### config.mk
export PLATFORM = ihp-sg13g2
export DESIGN_NAME = spike_event_fifo_flat
export DESIGN_NICKNAME = d
export VERILOG_FILES = /design/src/rtl/spike_event_fifo_if.sv /design/src/rtl/spike_event_fifo.sv /design/src/flat_wrapper.sv
export SDC_FILE = /design/constraint.sdc
export NUM_CORES = 1
export LEC_CHECK = 0
export BUFFER_PORTS_ARGS = -buffer_cell sg13g2_buf_2
export CAP_MARGIN = 15
export CORE_MARGIN = 20
export CORE_UTILIZATION = 55
export CTS_CLUSTER_DIAMETER = 30
export CTS_CLUSTER_SIZE = 8
export DETAILED_ROUTE_END_ITERATION = 7
export GPL_ROUTABILITY_DRIVEN = 0
export GPL_TIMING_DRIVEN = 1
export HOLD_SLACK_MARGIN = 0.1
export PLACE_DENSITY = 0.8
export RECOVER_POWER = 25
export SETUP_SLACK_MARGIN = 0.05
export SLEW_MARGIN = 10
export SYNTH_ARGS = -nofsm -noshare
export SYNTH_HDL_FRONTEND = slang
export SYNTH_SLANG_ARGS = --single-unit
### constraint.sdc
create_clock -name clk -period 1.65 [get_ports clk]
set_input_delay 0.33 -clock clk [delete_from_list [all_inputs] [get_ports clk]]
set_output_delay 0.33 -clock clk [all_outputs]
set_load 0.005 [all_outputs]
### src/rtl/spike_event_fifo_if.sv
// Readout handshake for spike timestamps: the FIFO side is the master, the
// host-side consumer is the slave.
interface spike_event_fifo_if #(
  parameter int unsigned TS_WIDTH = 16
);
  logic                ev_valid;
  logic                ev_ready;
  logic [TS_WIDTH-1:0] ev_ts;

  modport master (
    output ev_valid,
    output ev_ts,
    input  ev_ready
  );

  modport slave (
    input  ev_valid,
    input  ev_ts,
    output ev_ready
  );
endinterface

### src/rtl/spike_event_fifo.sv
// Timestamps each LIF spike, buffers timestamps in a first-word-fall-through FIFO,
// counts dropped events and reports the spike rate per fixed window.
module spike_event_fifo #(
  parameter int unsigned TS_WIDTH = 16,
  parameter int unsigned DEPTH    = 8,
  parameter int unsigned WIN_LOG2 = 8
) (
  input  logic                     clk,
  input  logic                     rst,
  input  logic                     spike_in,
  input  logic                     clear_stats,
  spike_event_fifo_if.master       ev,
  output logic [$clog2(DEPTH):0]   fifo_count,
  output logic                     overflow,
  output logic [7:0]               drop_cnt,
  output logic [7:0]               rate,
  output logic                     rate_valid
);

  localparam int unsigned PTR_W = $clog2(DEPTH);
  localparam int unsigned CNT_W = PTR_W + 1;

  logic [TS_WIDTH-1:0] ts;
  logic [TS_WIDTH-1:0] mem [DEPTH];
  logic [PTR_W-1:0]    wr_ptr;
  logic [PTR_W-1:0]    rd_ptr;
  logic [CNT_W-1:0]    count;

  logic                full;
  logic                pop;
  logic                push;
  logic                drop;

  logic [WIN_LOG2-1:0] win_cnt;
  logic [7:0]          spk_cnt;
  logic [7:0]          spk_next;
  logic                win_end;

  assign ev.ev_valid = !rst && (count != '0);
  assign ev.ev_ts    = mem[rd_ptr];
  assign fifo_count  = count;
  assign rate_valid  = !rst && win_end;

  // A pop frees the slot the same cycle, so a full FIFO still accepts a push then.
  always_comb begin
    full     = (count == CNT_W'(DEPTH));
    pop      = ev.ev_valid && ev.ev_ready;
    push     = spike_in && (!full || pop);
    drop     = spike_in && full && !pop;
    win_end  = (win_cnt == '1);
    spk_next = (spike_in && (spk_cnt != 8'hFF)) ? spk_cnt + 8'd1 : spk_cnt;
  end

  always_ff @(posedge clk) begin
    if (rst) begin
      ts <= '0;
    end else begin
      ts <= ts + TS_WIDTH'(1);
    end
  end

  always_ff @(posedge clk) begin
    if (push) begin
      mem[wr_ptr] <= ts;
    end
  end

  always_ff @(posedge clk) begin
    if (rst) begin
      wr_ptr <= '0;
      rd_ptr <= '0;
      count  <= '0;
    end else begin
      if (push) begin
        wr_ptr <= wr_ptr + PTR_W'(1);
      end
      if (pop) begin
        rd_ptr <= rd_ptr + PTR_W'(1);
      end
      case ({push, pop})
        2'b10:   count <= count + CNT_W'(1);
        2'b01:   count <= count - CNT_W'(1);
        default: count <= count;
      endcase
    end
  end

  // A drop in the same cycle as clear_stats restarts the statistics at one drop.
  always_ff @(posedge clk) begin
    if (rst) begin
      overflow <= 1'b0;
      drop_cnt <= '0;
    end else if (drop) begin
      overflow <= 1'b1;
      if (clear_stats) begin
        drop_cnt <= 8'd1;
      end else if (drop_cnt != 8'hFF) begin
        drop_cnt <= drop_cnt + 8'd1;
      end
    end else if (clear_stats) begin
      overflow <= 1'b0;
      drop_cnt <= '0;
    end
  end

  always_ff @(posedge clk) begin
    if (rst) begin
      win_cnt <= '0;
      spk_cnt <= '0;
      rate    <= '0;
    end else begin
      win_cnt <= win_cnt + WIN_LOG2'(1);
      if (win_end) begin
        rate    <= spk_next;
        spk_cnt <= '0;
      end else begin
        spk_cnt <= spk_next;
      end
    end
  end

endmodule

### src/flat_wrapper.sv
// flat-port wrapper written by rule: the top's interface ports become plain ports
module spike_event_fifo_flat 
#(
  parameter int unsigned TS_WIDTH = 16,
  parameter int unsigned DEPTH    = 8,
  parameter int unsigned WIN_LOG2 = 8
)
  (clk, rst, spike_in, clear_stats, fifo_count, overflow, drop_cnt, rate, rate_valid, ev_ev_valid, ev_ev_ts, ev_ev_ready);
  spike_event_fifo_if #(.TS_WIDTH(TS_WIDTH)) ev_i ();
  input  logic clk;
  input  logic rst;
  input  logic spike_in;
  input  logic clear_stats;
  output logic [$clog2(DEPTH):0] fifo_count;
  output logic overflow;
  output logic [7:0] drop_cnt;
  output logic [7:0] rate;
  output logic rate_valid;
  output wire logic [$bits(ev_i.ev_valid)-1:0] ev_ev_valid;
  output wire logic [$bits(ev_i.ev_ts)-1:0] ev_ev_ts;
  input wire logic [$bits(ev_i.ev_ready)-1:0] ev_ev_ready;
  assign ev_ev_valid = ev_i.ev_valid;
  assign ev_ev_ts = ev_i.ev_ts;
  assign ev_i.ev_ready = ev_ev_ready;
  spike_event_fifo #(.TS_WIDTH(TS_WIDTH), .DEPTH(DEPTH), .WIN_LOG2(WIN_LOG2)) u_core (.clk(clk), .rst(rst), .spike_in(spike_in), .clear_stats(clear_stats), .ev(ev_i), .fifo_count(fifo_count), .overflow(overflow), .drop_cnt(drop_cnt), .rate(rate), .rate_valid(rate_valid));
endmodule
# After elaboration in Yosys (flattened, before gate mapping)
# Memories as Yosys holds them, arrays and structs flattened. A register that Yosys moved wholly into a read port is not among the register bits.
# Index checks and enable logic that the tools add are counted.
# word_totals
in_bits,5
memories,1
ramBits,128
out_inout_bits,39
register_bits,59
elab_cells,53
# memory_table
memory,words,word_bits,read_ports,rd_clocked_by_memory_dff,wr,line_no,text
u_core.mem,8,16,1,1,1,spike_event_fifo.sv:24,logic [TS_WIDTH-1:0] mem [DEPTH];
# op_classes
eq_ne,6
reduce_logical,17
add_sub_neg,8
n_mux,12
# ops
operator,count
$mux W8,5
$add A8 B1 Y8 const B,3
$add A16 B1 Y16 const B,1
$ne A8 B8 Y1 const B,2
$eq A8 B8 Y1 const B,1
$pmux W4 S2,1
$logic_and A1 B1 Y1,7
$add A3 B1 Y3 const B,2
$mux W3,2
$reduce_bool A2 Y1,3
$add A4 B1 Y4 const B,1
$eq A4 B4 Y1 const B,1
$mux W1,4
$reduce_bool A4 Y1,1
$sub A4 B1 Y4 const B,1
$logic_not A1 Y1,3
$eq A2 B1 Y1 const B,1
$eq A2 B2 Y1 const B,1
$reduce_and A2 Y1,1
$reduce_or A2 Y1,1
$logic_or A1 B1 Y1,1

# Longest topological paths before layout
# Gate-level depths: netlist (run 1).
# logic_depth
word_depth,7
depth_mapped,8
depth_no_buf,4

# Worst setup path after synthesis (run 1)
# Ideal clock, no wire load.
# synth_timing
kind,input to register
start,input ev_ev_ready
end,memory u_core.mem[4][9]
setup_time_ns,0.122
path_buffers,3
setup_slack_ns,0.370
stages,7
required_time_ns,1.528
t_arrival_ns,1.157
path_cell_list,buf_4 -> nor2b_2 -> nor3_2 -> nor4_1 -> buf_4 -> buf_16 -> mux2_1
# synth_via
elab_chain_cells,5
# synth_lines
element,line_no,text
start: declaration,flat_wrapper.sv:21,input wire logic [$bits(ev_i.ev_ready)-1:0] ev_ev_ready;
$logic_and A1 B1 Y1,spike_event_fifo.sv:47,pop = ev.ev_valid && ev.ev_ready;
$logic_or A1 B1 Y1,spike_event_fifo.sv:48,push = spike_in && (!full || pop);
$logic_and A1 B1 Y1,spike_event_fifo.sv:48,
$mux W1,spike_event_fifo.sv:63,if (push) begin
$mux W1 (not written as such),spike_event_fifo.sv:64,mem[wr_ptr] <= ts;
end: declaration,spike_event_fifo.sv:24,
# Every way passes these cells.

==> results_dict.tcl, run 1 <==
set metrics [dict create \
    synth_cells 714 \
    grt_max_degree 17 \
    ys_seq_area_share_pct 55.5 \
    ys.warnings.count 1 \
    fin_total_pwr_mw 11.1 \
    p_per_area_nw_per_um2 559 \
    leakage_nw 742 \
    dieArea_um2 46100 \
    rr_endpoint "u_core.mem[6][11]" \
    track_usage_pct 7.90 \
    rr_worst_depth 5 \
    drt_iter0_drc 326 \
    wl_mm 26.5 \
    path_max_fanout 6 \
    cts.sinks 190 \
    place_hpwl_mm 18.7 \
    design_area_um2 19900 \
    drive_gt1_share_pct 12.1 \
    synth-seq-cells 190 \
    syn_to_final_growth_pct 18.9 \
    clk_pin_slew_ns 0.03 \
    regArea_um2 9310 \
    drv_fanout 1 \
    dpl_cell_area_um2 18200 \
    slew_headroom_pct 80.4 \
    status "finished, violations left" \
    mostFrequentLayoutCells "190 x tiehi, 187 x dfrbpq_1, 135 x mux2_1" \
    endpoint_kind "output pin" \
    die_h_um 215 \
    antenna-diode-count 0 \
    clock_path_buffers 3 \
    wl_per_cell_um 26.4 \
    mostFrequentLayoutCell "tiehi" \
    setup_viol 0 \
    synth_flop_cell "dfrbpq_1" \
    peakVddDrop_uv 4680 \
    cap_violations 0 \
    fp-row-count 45 \
    max_freq_ghz 0.634 \
    whs_path_depth 2 \
    n_tap_cell 0 \
    cp.required_ns 1.32 \
    wl_metal2_mm 14.4 \
    top_layer_used "Metal4" \
    die_w_um 215 \
    cts_tree "built" \
    antenna_found_initial 0 \
    firstDrtPassIters 4 \
    gr-total-overflow 0 \
    rsz0062_at_grt "true" \
    ant_nets 0 \
    min_to "u_core.wr_ptr[0]" \
    tns_ns 0 \
    cts_buffers 49 \
    wl_metal4_um 673 \
    nNetsFinal 1007 \
    insertion_delay_ns 0.37 \
    start_kind "flop" \
    clock_skew_ns 0.00770 \
    layout_min_cycle_time_ns 1.58 \
    post-route-drc-count 0 \
    num_vias 5782 \
    ios 44 \
    r2r_start "u_core.fifo_count[2]" \
    regToRegSetupSlack_ns 0.19 \
    dr_wl_metal3_mm 11.4 \
    final_hold_viol_count 0 \
    fin_crit_sh_pct 95.6 \
    netlist_area_um2 16800 \
    grt_first_pass_wirelength_mm 41.6 \
    clockRootBuffer "buf_8" \
    core_um2 29600 \
    violations "fanout limit" \
    initial_utilization_pct 56.6 \
    h-tree-depth 5 \
    worst_hold_path_type "input port to flop" \
    ys_types 37 \
    io_buffers 43 \
    viasPerCell 5.77 \
    worstMarginPinSlew_ns 0.492 \
    arrival_ns 1.25 \
    crit_type "flop to output pin" \
    fillers 1328 \
    syn_area_per_cell_um2 23.5 \
    grt_pass1_vias 6110 \
    drv_slew 0 \
    min_from "rst" \
    multi_input_area_um2 6380 \
]
-- area by class of cell --
cell class | instances | area share (%)
tie cells | 190 | 6.92
clock inverters | 2 | 0.0546
repair buffers | 124 | 6.28
clock buffers | 49 | 7.55
flip-flops and latches | 190 | 46.7
multi-input cells | 430 | 32.0
inverters | 17 | 0.464
-- metal layers --
metal   vias up  track usage (%)
Metal5        -                0
Metal4        0           0.0291
Metal3       96             12.2
Metal2     2575             20.3
Metal1     3111                -
-- worst max-delay path by stage --
stage,endpoint,from,slack [ns]
6_report,ev_ev_ts[14],flop,0.07
5_1_grt,ev_ev_ts[14],flop,0.01
4_1_cts,ev_ev_ts[5],flop,0.05
3_5_place_dp,u_core.mem[6][11],ev_ev_ready,0.05
3_3_place_gp,u_core.mem[6][6],ev_ev_ready,0.12
2_1_floorplan,u_core.mem[4][9],ev_ev_ready,0.37
-- logic make-up after synthesis --
kind of cell              after synthesis  share of synthesized area [%]
DFF                                   190                           55.5
xor gates and xnor gates               21                           1.82
muxes                                 183                           23.8
and+or+nand+nor                       177                           9.62
other                                   1                         0.0433
AOI/OAI and AO/OA                      49                           2.83
buffers and inverters                  93                           6.40
-- through the flow --
stage / cells / hold slack, ns / worst slack [ns] / util, %
after detailed placement: 941 / 0.280 / 0.0542 / 61.5
final: 1002 / 0.199 / 0.0732 / 67.3
after global routing: 1002 / 0.206 / 0.0149 / 67.3
after global placement: 941 / 0.275 / 0.118 / 61.5
after CTS: 995 / 0.126 / 0.0501 / 66.9
after floorplan: 903 / 0.270 / 0.370 / -
-- worst max-delay path, stage by stage, from the launching register on --
cell	delay, ns
dfrbpq_2	0.22
buf_8	0.11
buf_1	0.09
mux4_1	0.23
mux2_1	0.13
buf_2	0.09
-- synthesized netlist by cell type (4+ instances only) --
cell | number | share of area, %
or3_1 | 5 | 0.38
buf_4 | 16 | 1.4
nand3_1 | 24 | 1.3
dlygate4sd1_1 | 4 | 0.35
mux4_1 | 32 | 7.3
mux2_2 | 16 | 1.9
nand2_1 | 27 | 1.2
xnor2_1 | 7 | 0.61
nand4_1 | 16 | 1.0
and2_1 | 9 | 0.49
mux2_1 | 135 | 15
a21oi_1 | 19 | 1.0
xor2_1 | 14 | 1.2
inv_1 | 17 | 0.55
nand2b_1 | 6 | 0.32
and4_1 | 4 | 0.35
a221oi_1 | 5 | 0.43
nor4_1 | 12 | 0.78
nor2_1 | 49 | 2.1
dfrbpq_1 | 190 | 56
buf_2 | 9 | 0.49
nor3_1 | 10 | 0.54
buf_8 | 9 | 1.3
buf_1 | 34 | 1.5
o21ai_1 | 24 | 1.3
-- flip-flops by register name, indices dropped and copies added, names as in the netlist, named ones only --
register / cells
u_core.ts: 16
u_core.spk_cnt: 8
u_core.rate: 8
u_core.fifo_count: 4
u_core.wr_ptr: 3
u_core.win_cnt: 8
u_core.overflow: 1
u_core.mem: 128
u_core.drop_cnt: 8
u_core.rd_ptr: 3
-- power breakdown --
part,switching [mW],internal (mW)
Sequential,0.0561,6.40
Combinational,0.207,0.216
Clock,1.39,2.88
Total,1.65,9.49
-- what timing repair did --
item,4_1_cts,5_1_grt
pin swaps,1,2
setup endpoints to repair,16,11
resized for setup,11,7
hold buffers,0,0
setup buffers,3,7
(Power assumes the default switching activity.)
==> run 2: changes to the inputs <==
--- a/config.mk
+++ b/config.mk
@@ -7,6 +7,7 @@
 export LEC_CHECK = 0
 export BUFFER_PORTS_ARGS = -buffer_cell sg13g2_buf_2
 export CAP_MARGIN = 15
+export CORE_ASPECT_RATIO = 1.5
 export CORE_MARGIN = 20
 export CORE_UTILIZATION = 55
 export CTS_CLUSTER_DIAMETER = 30
==> results_dict.tcl, run 2 (synthesized netlist as in run 1, its figures left out) <==
set metrics [dict create \
    status "finished, violations left" \
    violations "fanout limit" \
    start_kind "flop" \
    drv_fanout 1 \
    drive_gt1_share_pct 12.2 \
    reg_top3 "u_core.mem (128), u_core.ts (16)" \
    leakage_nw 740 \
    max_freq_ghz 0.630 \
    wl_per_cell_um 26.3 \
    dieArea_um2 46300 \
    n_tap_cell 0 \
    cp.required_ns 1.32 \
    hold_buffers 0 \
    fin_crit_sh_pct 96.2 \
    ant_nets 0 \
    rsz0062_at_grt "true" \
    stdcell_count 1002 \
    grt_max_degree 17 \
    wl_mm 26.3 \
    regToRegSetupSlack_ns 0.24 \
    cpMaxStageDelayCell "dfrbpq_2" \
    seqPwrFrac_pct 57.9 \
    crit_type "flop to output pin" \
    initial_utilization_pct 56.8 \
    track_usage_pct 7.69 \
    final_core_util_pct 67.3 \
    clk_pin_slew_ns 0.03 \
    setup_viol 0 \
    min_to "u_core.drop_cnt[0]" \
    crit_chain "buf_16 > buf_1 > mux4_1 > mux2_2 > buf_2" \
    arrival_ns 1.26 \
    post-route-drc-count 0 \
    worstMarginPinSlew_ns 0.402 \
    clkPwrFrac_pct 38.3 \
    num_vias 5806 \
    clockRootBuffer "buf_8" \
    ios 44 \
    endpoint_kind "output pin" \
    grt_pass1_vias 6158 \
    grt_first_pass_wirelength_mm 41.1 \
    p_per_area_nw_per_um2 560 \
    regMostFlops "u_core.mem" \
    cap_violations 0 \
    cpPeakStageDelay_ns 0.22 \
    rr_worst_depth 6 \
    swShare_pct 14.8 \
    drv_slew 0 \
    insertion_delay_ns 0.37 \
    h-tree-depth 5 \
    antenna-diode-count 0 \
    whs_ns 0.211 \
    worst_hold_path_type "input port to flop" \
    min_from "clear_stats" \
    core_um2 29500 \
    layout_min_cycle_time_ns 1.59 \
    gr-total-overflow 0 \
    cts.sinks 190 \
    nNetsFinal 1007 \
    p_comb_share_pct 3.8 \
    die_w_um 183 \
    mostFrequentLayoutCells "190 x tiehi, 188 x dfrbpq_1, 134 x mux2_1" \
    dp.cells 942 \
    power.net_switching_mw 1.65 \
    largest_register_ffs 128 \
    path_max_fanout 7 \
    slew_headroom_pct 84.0 \
    tns_ns 0 \
    firstDrtPassIters 5 \
    rr_endpoint "u_core.mem[1][7]" \
    cts_tree "built" \
    fillers 1300 \
    fp-row-count 55 \
    cts_buffers 49 \
    antenna_found_initial 0 \
    viasPerCell 5.79 \
    final_hold_viol_count 0 \
    drt_iter0_drc 238 \
    whs_path_depth 3 \
    place_hpwl_mm 18.7 \
    r2r_start "u_core.fifo_count[0]" \
    clock_skew_ns 0.00732 \
    peakVddDrop_uv 6960 \
    io_buffers 43 \
    die_h_um 254 \
    mostFrequentLayoutCell "tiehi" \
    syn_to_final_growth_pct 18.6 \
    p_int_mw 9.49 \
    clock_path_buffers 3 \
]
[run 2: critical path: cells and delay by family, from the launching register on]
kind	cells	cell delay (ns)
muxes	2	0.38
DFF	1	0.22
buffers and inverters	3	0.28
[run 2: area by class of cell]
type                       count  area (um^2)  area share (%)
sequential                   190         9310            46.8
inverter                      17         92.5           0.465
multi-input combinational    430         6380            32.1
clock inverter                 2         10.9          0.0548
timing repair buffer         124         1200            6.04
clock buffer                  49         1500            7.57
tie                          190         1380            6.94
[run 2: what timing repair did]
| item | CTS | global route |
|---|---|---|
| endpoints found under the setup margin | 17 | 15 |
| setup buffers | 8 | 2 |
| pin swaps | 1 | 0 |
| gates resized for setup | 9 | 12 |
[run 2: layer usage]
metal / global-route usage, % / routed length (um)
Metal3: 10.8 / 10300
Metal2: 20.8 / 15100
Metal4: 0.268 / 1010
Metal5: 0 / 0
[run 2: through the flow]
stage	setup slack [ns]	instance area [um^2]	power (mW)
2_1_floorplan	0.370	18100	6.82
5_1_grt	-0.0271	19900	11.4
4_1_cts	0.0306	19800	11.2
3_5_place_dp	0.126	18200	6.90
6_report	0.0626	19900	11.1
3_3_place_gp	0.137	18200	6.90
[run 2: worst max-delay path by stage]
stage	cells after the start	from	slack, ns	endpoint
after CTS	5	flop	0.03	ev_ev_ts[10]
after global routing	5	flop	-0.03	ev_ev_ts[0]
after detailed placement	7	ev_ev_ready	0.13	u_core.mem[2][13]
final	5	flop	0.06	ev_ev_ts[0]
after floorplan	7	ev_ev_ready	0.37	u_core.mem[4][9]
after global placement	7	ev_ev_ready	0.14	u_core.mem[2][13]
[run 2: power groups by stage]
stage | logic [mW] | registers [mW] | clock network (mW)
floorplan | 0.346 | 6.48 | 0
global placement | 0.391 | 6.50 | 0
detailed placement | 0.395 | 6.51 | 0
CTS | 0.407 | 6.45 | 4.31
global route | 0.457 | 6.46 | 4.50
finish | 0.418 | 6.45 | 4.27
==> run 3: changes to the inputs <==
--- a/config.mk
+++ b/config.mk
@@ -16,6 +16,7 @@
 export GPL_ROUTABILITY_DRIVEN = 0
 export GPL_TIMING_DRIVEN = 1
 export HOLD_SLACK_MARGIN = 0.1
+export MAX_ROUTING_LAYER = Metal4
 export PLACE_DENSITY = 0.8
 export RECOVER_POWER = 25
 export SETUP_SLACK_MARGIN = 0.05
==> results_dict.tcl, run 3 (synthesized netlist as in run 1, its figures left out) <==
set metrics [dict create \
    status "finished, violations left" \
    violations "fanout limit" \
    reg_top3 "u_core.mem (128), u_core.ts (16)" \
    syn_to_final_growth_pct 18.6 \
    top_layer_used "Metal4" \
    cap_violations 0 \
    drive_gt1_share_pct 12.2 \
    antenna-diode-count 0 \
    ant_nets 0 \
    track_usage_pct 10.7 \
    drt_iter0_drc 259 \
    worstMarginPinSlew_ns 0.407 \
    max_freq_ghz 0.628 \
    grt_pass1_vias 6166 \
    io_buffers 43 \
    regMostFlops "u_core.mem" \
    num_vias 5811 \
    crit_type "flop to output pin" \
    ios 44 \
    fp-row-count 55 \
    clkPwrFrac_pct 38.4 \
    slew_headroom_pct 83.8 \
    drv_slew 0 \
    wl_metal4_um 673 \
    die_h_um 254 \
    wl_per_cell_um 26.3 \
    arrival_ns 1.26 \
    dr_wl_metal3_mm 10.3 \
    p_comb_share_pct 3.7 \
    seqPwrFrac_pct 57.8 \
    cts_buffers 49 \
    tns_ns 0 \
    core_um2 29500 \
    fin_crit_sh_pct 96.6 \
    start_kind "flop" \
    final_core_util_pct 67.3 \
    p_int_mw 9.49 \
    gr-total-overflow 0 \
    clock_path_buffers 3 \
    firstDrtPassIters 5 \
    clock_skew_ns 0.00871 \
    multi_input_area_um2 6380 \
    hold_buffers 0 \
    fillers 1300 \
    antenna_found_initial 0 \
    n_tap_cell 0 \
    largest_register_ffs 128 \
    regArea_um2 9310 \
    swShare_pct 14.9 \
    viasPerCell 5.80 \
    initial_utilization_pct 56.8 \
    die_w_um 183 \
    cts_tree "built" \
    cts.sinks 190 \
    mostFrequentLayoutCells "190 x tiehi, 188 x dfrbpq_1, 134 x mux2_1" \
    dpl_cell_area_um2 18200 \
    place_hpwl_mm 18.7 \
    power.net_switching_mw 1.67 \
    grt_first_pass_wirelength_mm 41.1 \
    grt_max_degree 17 \
    nNetsFinal 1007 \
    cp.required_ns 1.32 \
    path_max_fanout 7 \
    final_hold_viol_count 0 \
    stdcell_count 1002 \
    mostFrequentLayoutCell "tiehi" \
    post-route-drc-count 0 \
    layout_min_cycle_time_ns 1.59 \
    dieArea_um2 46300 \
    clk_pin_slew_ns 0.03 \
    wl_metal2_mm 15.4 \
    h-tree-depth 5 \
    whs_ns 0.208 \
    dp.cells 942 \
    setup_viol 0 \
    insertion_delay_ns 0.37 \
    wl_mm 26.4 \
    p_per_area_nw_per_um2 561 \
    peakVddDrop_uv 6970 \
    design_area_um2 19900 \
    clockRootBuffer "buf_8" \
    worst_hold_path_type "input port to flop" \
    endpoint_kind "output pin" \
    leakage_nw 740 \
    rsz0062_at_grt "true" \
    drv_fanout 1 \
]
==> run 3: cell counts in the layout (fill, tap and decap cells not counted) <==
Identical to the previous run, type by type.
==> run 3: path summary, 6_finish.rpt <==
check,start,end,slack [ns],depth (start not counted)
max,flop,ev_ev_ts[0],0.06,5
min,clear_stats,u_core.drop_cnt[0],0.21,3
max reg2reg,u_core.fifo_count[0],u_core.mem[1][8],0.25,6
min reg2reg,u_core.rate[1],u_core.rate[1],0.29,2
==> run 3: layout make-up <==
type	count	area share (%)
tie cells	190	6.94
clock buffers	49	7.57
flip-flops and latches	190	46.8
multi-input cells	430	32.1
repair buffers	124	6.04
inverters	17	0.465
clock inverters	2	0.0548
==> run 3: layer usage <==
layer | vias to the layer above | track usage [%]
Metal2 | 2595 | 21.0
Metal1 | 3112 | -
Metal4 | 0 | 0.287
Metal5 | - | -
Metal3 | 104 | 10.7
==> run 3: repair_timing <==
action                                  4_1_cts  5_1_grt
gates resized for setup                       9       12
hold endpoints to repair                      0        0
setup buffers                                 8        2
endpoints found under the setup margin       17       15
pin swaps                                     1        0
==> run 3: power groups by stage <==
stage,Combinational [mW],Clock (mW),Sequential (mW)
final,0.418,4.29,6.45
after global placement,0.391,0,6.50
after floorplan,0.346,0,6.48
after CTS,0.407,4.31,6.45
after global routing,0.457,4.50,6.46
after detailed placement,0.395,0,6.51
==> run 3: through the flow <==
step / power, mW / setup WS, ns
3_5_place_dp: 6.90 / 0.126
6_report: 11.2 / 0.0568
3_3_place_gp: 6.90 / 0.137
5_1_grt: 11.4 / -0.0268
2_1_floorplan: 6.82 / 0.370
4_1_cts: 11.2 / 0.0306
==> run 3: worst max-delay path, cell delays in order, from the launching register on <==
cell      delay [ns]
dfrbpq_2        0.22
buf_16          0.10
buf_1           0.09
mux4_1          0.22
mux2_2          0.16
buf_2           0.09
